**src/rtl/rom_port_arbiter.sv**
```systemverilog
// rtl/rom_port_arbiter.sv - round-robin sharing of the genrom read port between two requesters
module rom_port_arbiter #(
  parameter int MEM_ADDR    = 6,
  parameter int MEM_EXTRA   = 4,
  parameter int ROM_LATENCY = 1,
  localparam int AW = MEM_ADDR + 1,
  localparam int DW = (1 << MEM_EXTRA) * 8
) (
  input  logic                 clk,
  input  logic                 reset,
  input  logic                 req0,
  input  logic                 req1,
  input  logic [AW-1:0]        addr0,
  input  logic [AW-1:0]        addr1,
  input  logic [MEM_EXTRA-1:0] extra0,
  input  logic [MEM_EXTRA-1:0] extra1,
  input  logic [AW-1:0]        lower0,
  input  logic [AW-1:0]        upper0,
  input  logic [AW-1:0]        lower1,
  input  logic [AW-1:0]        upper1,
  output logic                 ack0,
  output logic                 ack1,
  output logic                 rvalid0,
  output logic                 rvalid1,
  output logic [DW-1:0]        rdata,
  output logic                 rerror,
  output logic                 busy,
  output logic [AW-1:0]        mem_addr,
  output logic [MEM_EXTRA-1:0] mem_extra,
  output logic [AW-1:0]        rom_lower_bound,
  output logic [AW-1:0]        rom_upper_bound,
  input  logic [DW-1:0]        mem_data,
  input  logic                 mem_error
);

  localparam int CW = (ROM_LATENCY > 1) ? $clog2(ROM_LATENCY) : 1;

  typedef enum logic [1:0] {
    S_IDLE = 2'd0,
    S_WAIT = 2'd1,
    S_CAPT = 2'd2,
    S_RESP = 2'd3
  } state_t;

  state_t        state;
  state_t        state_nx;
  logic [CW-1:0] cnt;
  logic          last_grant;
  logic          owner;
  logic          grant_any;
  logic          grant_port;
  logic          ack0_nx;
  logic          ack1_nx;
  logic          rvalid0_nx;
  logic          rvalid1_nx;
  logic          busy_nx;

  // Arbitration is only open in IDLE and RESP; a tie goes to the port that did not win last
  always_comb begin
    grant_any  = ((state == S_IDLE) || (state == S_RESP)) && (req0 || req1);
    grant_port = (req0 && req1) ? ~last_grant : req1;
  end

  // State register
  always_ff @(posedge clk or negedge reset) begin
    if (!reset) state <= S_IDLE;
    else        state <= state_nx;
  end

  // Next-state logic: WAIT lasts ROM_LATENCY cycles, then one capture cycle
  always_comb begin
    state_nx = state;
    case (state)
      S_IDLE, S_RESP: state_nx = grant_any ? S_WAIT : S_IDLE;
      S_WAIT:         state_nx = (cnt == '0) ? S_CAPT : S_WAIT;
      S_CAPT:         state_nx = S_RESP;
      default:        state_nx = S_IDLE;
    endcase
  end

  // Next values of the pulse/status outputs, registered below
  always_comb begin
    ack0_nx    = grant_any && !grant_port;
    ack1_nx    = grant_any &&  grant_port;
    rvalid0_nx = (state == S_CAPT) && !owner;
    rvalid1_nx = (state == S_CAPT) &&  owner;
    busy_nx    = (state_nx == S_WAIT) || (state_nx == S_CAPT);
  end

  // Registered outputs, captured request fields, latency counter and read data
  always_ff @(posedge clk or negedge reset) begin
    if (!reset) begin
      ack0            <= 1'b0;
      ack1            <= 1'b0;
      rvalid0         <= 1'b0;
      rvalid1         <= 1'b0;
      busy            <= 1'b0;
      rdata           <= '0;
      rerror          <= 1'b0;
      mem_addr        <= '0;
      mem_extra       <= '0;
      rom_lower_bound <= '0;
      rom_upper_bound <= '1;
      cnt             <= '0;
      last_grant      <= 1'b1;
      owner           <= 1'b0;
    end else begin
      ack0    <= ack0_nx;
      ack1    <= ack1_nx;
      rvalid0 <= rvalid0_nx;
      rvalid1 <= rvalid1_nx;
      busy    <= busy_nx;
      if (grant_any) begin
        mem_addr        <= grant_port ? addr1  : addr0;
        mem_extra       <= grant_port ? extra1 : extra0;
        rom_lower_bound <= grant_port ? lower1 : lower0;
        rom_upper_bound <= grant_port ? upper1 : upper0;
        owner           <= grant_port;
        last_grant      <= grant_port;
        cnt             <= CW'(ROM_LATENCY - 1);
      end else if ((state == S_WAIT) && (cnt != '0)) begin
        cnt <= cnt - CW'(1);
      end
      if (state == S_CAPT) begin
        rdata  <= mem_data;
        rerror <= mem_error;
      end
    end
  end

endmodule

```
**config.mk**
```make
export PLATFORM = ihp-sg13g2
export DESIGN_NAME = rom_port_arbiter
export DESIGN_NICKNAME = d
export VERILOG_FILES = /design/src/rtl/rom_port_arbiter.sv
export SDC_FILE = /design/constraint.sdc
export NUM_CORES = 1
export LEC_CHECK = 0
export CORE_ASPECT_RATIO = 2
export CORE_MARGIN = 20
export CORE_UTILIZATION = 35
export DETAILED_ROUTE_END_ITERATION = 7
export DONT_BUFFER_PORTS = 1
export PLACE_DENSITY = 0.59
export SYNTH_ARGS = -nofsm -noshare
export SYNTH_HDL_FRONTEND = slang
export SYNTH_SLANG_ARGS = --single-unit
```
**constraint.sdc**
```tcl
create_clock -name clk -period 0.8 [get_ports clk]
set_input_delay 0.16 -clock clk [delete_from_list [all_inputs] [get_ports clk]]
set_output_delay 0.16 -clock clk [all_outputs]
set_load 0.005 [all_outputs]
```
==> results.txt <==
* Core ar.: 0.0363 sq mm
* Clock tree sinks: 164
- Flip-flop and latch count after synthesis: 164
- During I/O placement, the number of pins put on the boundary was 342.
* Post-Syn Nets: 673
- After clock tree synthesis, the clock-pin slew on the worst setup and hold paths is 0.03 ns.
- Slew Limit Fails: 0
- For this run, global-route usage on Metal4 was measured as 0%.
- Dividing the detail-routed wire length by the instance count gives 44.4 microns.
* Detailed-routing wirelength on Metal2: 18.1 mm
- Slew at the pin closest to its max-slew limit: 0.185 ns
- The library cell used most frequently in the layout, excluding fill and tap cells, is dlygate4sd3_1.
- Tcrit/Tclk final: 122%
- Area growth from synthesis to layout: 43.5%
* Final worst hold slack: -0.110 ns
- In this run the horizontal extent of the chip is 176 microns.
* Max Fanout on Critical Path: 7
- Fraction of power consumed by the clock network: 22.1%
- The routed design could run at a clock period as short as between 0.9 and 1 ns.
- The count of nets left with antenna violations once routing finished came out at 0.
- Total grt overflow: 0
* Worst relative slew slack: between 90% and 100%
* Violated checks: negative hold slack, max-fanout violations, negative setup slack
* Hold Crit Class: in -> async
* Initial Util: 35.4%
* Number of vias per cell after detailed routing: 6.73
- Total number of nets in the final design: 944
- Maximum clock path buffer count: 3
* HPWL after detailed placement: between 20 and 25 mm
* Register area share after synthesis: 62.4%
- The routed design uses between 1 and 1.5 mm of Metal4 wire.
* Layer with the highest usage: Metal2
* Antenna cell count: 0
- After floorplanning, the core was divided into 71 placement rows.
* Internal power consumption: 30.8 mW
- Largest net degree at the start of global routing: 165
- CP required: 1.07 ns
- Setup slack on the critical path of the routed design comes to -0.175 ns.
- Max-fanout violation count: 1
* Switching share of power: 22.0%
- Insertion delay to the later sink of the worst-skew pair: 0.39 ns
- The netlist uses 25 different library cells.
- Final hold violations: approximately 160
- The flow inserted 0 tap cells.
- Status: finished, violations left
* Total negative slack for setup checks: -15.80 ns
- The detailed router placed roughly 5100 vias in this run.
* Port buffer count: 0
- Number of global-route vias before repair: 4924
- Kind of end point of the critical path: register
- Final setup viols: between 150 and 200
- Summed over all nets, the switching power comes to 8.70 mW.
* Clock buffers created by TritonCTS: 49
* Commonest cells after routing, fill and taps aside: dlygate4sd3_1, mux2_1, dfrbpq_2
* Pleak: 1360 nW
- Clock tree from TritonCTS: built
- RSZ-0062 raised after global routing: true
* Fraction of power consumed by sequential logic: 50.0%
- STA classifies the critical path startpoint as a register.
- First-pass detailed-route iteration total: 5
- At the placement stage, the worst setup path has a slack of -0.402 ns.
* Number of cells produced by synthesis: 490
* WL final: 33.9 mm
* Data arrival time of the critical path: 1.24 ns
* Power density cells: 2140 mW/mm^2
- Residual DRC: 0
- Area enclosed by the die boundary: about 0.055 sq mm
* Post-synth design cell area: 0.0129 sq mm
* Combined global-route utilization of all metal layers: roughly 7.6%
- Across the VDD grid, the largest voltage drop is 74.1 mV.
- GR Layer Usage Metal2: 20.2%
* CTS Root Buffer Type: buf_8
- Share of post-route cells with drive strength above 1: 30.8%
* Max Cap Violations: 0
- Clock skew on the completed layout was measured at approximately 0.025 ns.
- The H-tree generated during clock tree synthesis spans 5 levels.
* Average footprint of a synthesized cell: 26.3 sq um
- The first global-routing pass estimated between 40 and 50 mm of wire.
- Antenna violations before repair: 0
- Timing would allow up to 1.03 GHz.
- Kind of critical path: reg -> reg
- Metal3 routing resource usage after global routing: 11.2%
* Share of power burned in combinational logic: 27.9%
* Detail Route Metal3 WL: 14.6 mm
- Total of warnings raised by yosys: 1
- Routability-driven placement finished with a final weighted congestion of 0.612.
* Iteration-0 DRC count of the detailed router: 384
- In this run the vertical extent of the chip is 311 microns.
## per-stage QoR
stage | instance area, sq um | total power [mW] | cells | hold WS, ns | utilization [%]
floorplan | 12900 | 24.6 | 490 | 0.232 | -
global placement | 12900 | 26.5 | 514 | 0.244 | 35.4
detailed placement | 12900 | 26.8 | 517 | 0.252 | 35.5
CTS | 17000 | 37.5 | 698 | -0.110 | 46.8
global route | 18500 | 41.0 | 763 | -0.114 | 50.8
finish | 18500 | 39.5 | 763 | -0.110 | 50.8
## synthesized netlist by cell type, drive strengths merged
| cell | number | share of area (%) |
|---|---|---|
| a21o | 8 | 0.79 |
| a21oi | 8 | 0.56 |
| a221oi | 25 | 2.8 |
| a22oi | 18 | 1.5 |
| and2 | 25 | 1.8 |
| and3 | 1 | 0.099 |
| buf | 38 | 7.3 |
| dfrbpq | 164 | 62 |
| inv | 29 | 1.3 |
| mux2 | 129 | 18 |
| nand2 | 3 | 0.20 |
| nand2b | 3 | 0.21 |
| nor2 | 4 | 0.23 |
| nor2b | 3 | 0.27 |
| o21ai | 29 | 2.0 |
| or2 | 1 | 0.070 |
| xnor2 | 1 | 0.11 |
| xor2 | 1 | 0.11 |
## path summary, 6_finish.rpt
kind,start,endpoint,slack (ns),cells after the start
hold / removal,reset,rdata[28]$_DFFE_PN0P_,-0.11,0
setup / recovery,state[0]$_DFF_PN0_,rom_upper_bound[5]$_DFFE_PN1P_,-0.18,7
max in group asynchronous,reset,rdata[115]$_DFFE_PN0P_,0.79,0
hold reg to reg,owner$_DFFE_PN0P_,rvalid0$_DFF_PN0_,0.26,1
min in group clk,addr1[4],mem_addr[4]$_DFFE_PN0P_,0.04,3
setup reg to reg,state[0]$_DFF_PN0_,rom_upper_bound[5]$_DFFE_PN1P_,-0.18,7
## cells by family after synthesis
| logic type | Yosys count | share of synthesized area [%] |
|---|---|---|
| multiplexers | 129 | 18.2 |
| flip-flops | 164 | 62.4 |
| XOR/XNOR | 2 | 0.226 |
| AND/OR/NAND/NOR | 40 | 2.83 |
| buffers and inverters | 67 | 8.61 |
| AO/OA/AOI/OAI | 88 | 7.73 |
## state kept, by name, summed over array words and instances, names as in the netlist
| register | flops |
|---|---|
| cnt | 1 |
| owner | 1 |
| state | 2 |
| rerror | 1 |
| rvalid0 | 1 |
| ack0 | 1 |
| last_grant | 1 |
| mem_addr | 7 |
| ack1 | 1 |
| rdata | 128 |
| rom_lower_bound | 7 |
| mem_extra | 4 |
| rvalid1 | 1 |
| rom_upper_bound | 7 |
| busy | 1 |
## power by group through the flow
stage | clock (mW) | sequential [mW] | combinational (mW)
4_1_cts | 8.76 | 19.2 | 9.49
2_1_floorplan | 0 | 18.1 | 6.52
5_1_grt | 9.21 | 20.1 | 11.7
6_report | 8.73 | 19.7 | 11.0
3_3_place_gp | 0 | 19.3 | 7.19
3_5_place_dp | 0 | 19.2 | 7.51
## worst max-delay path, stage by stage (launching register included)
cell and delay [ns]:
dfrbpq_2 0.19, buf_8 0.08, xor2_1 0.11, buf_8 0.11
buf_1 0.08, buf_8 0.08, a221oi_1 0.09, a21o_1 0.13
## metal layers
layer | share of wire (%) | up-vias
Metal5 | 0 | -
Metal2 | 53 | 2557
Metal4 | 3.5 | 0
Metal3 | 43 | 156
Metal1 | - | 2419
## area by class of cell
cell class              count  area, sq um
fillers                  1745        17900
flip-flops and latches    164         8230
repair buffers            258         4800
multi-input cells         259         3750
clock buffers              49         1500
inverters                  29          167
clock inverters             4         21.8
## repair_timing
item                                    CTS  global route
endpoints found under the hold margin   202            95
setup buffers                            11            24
hold buffers                            117            44
endpoints found under the setup margin  150           246
resized for setup                        58           139
pin swaps                                 9            18
(Power assumes the default switching activity.)
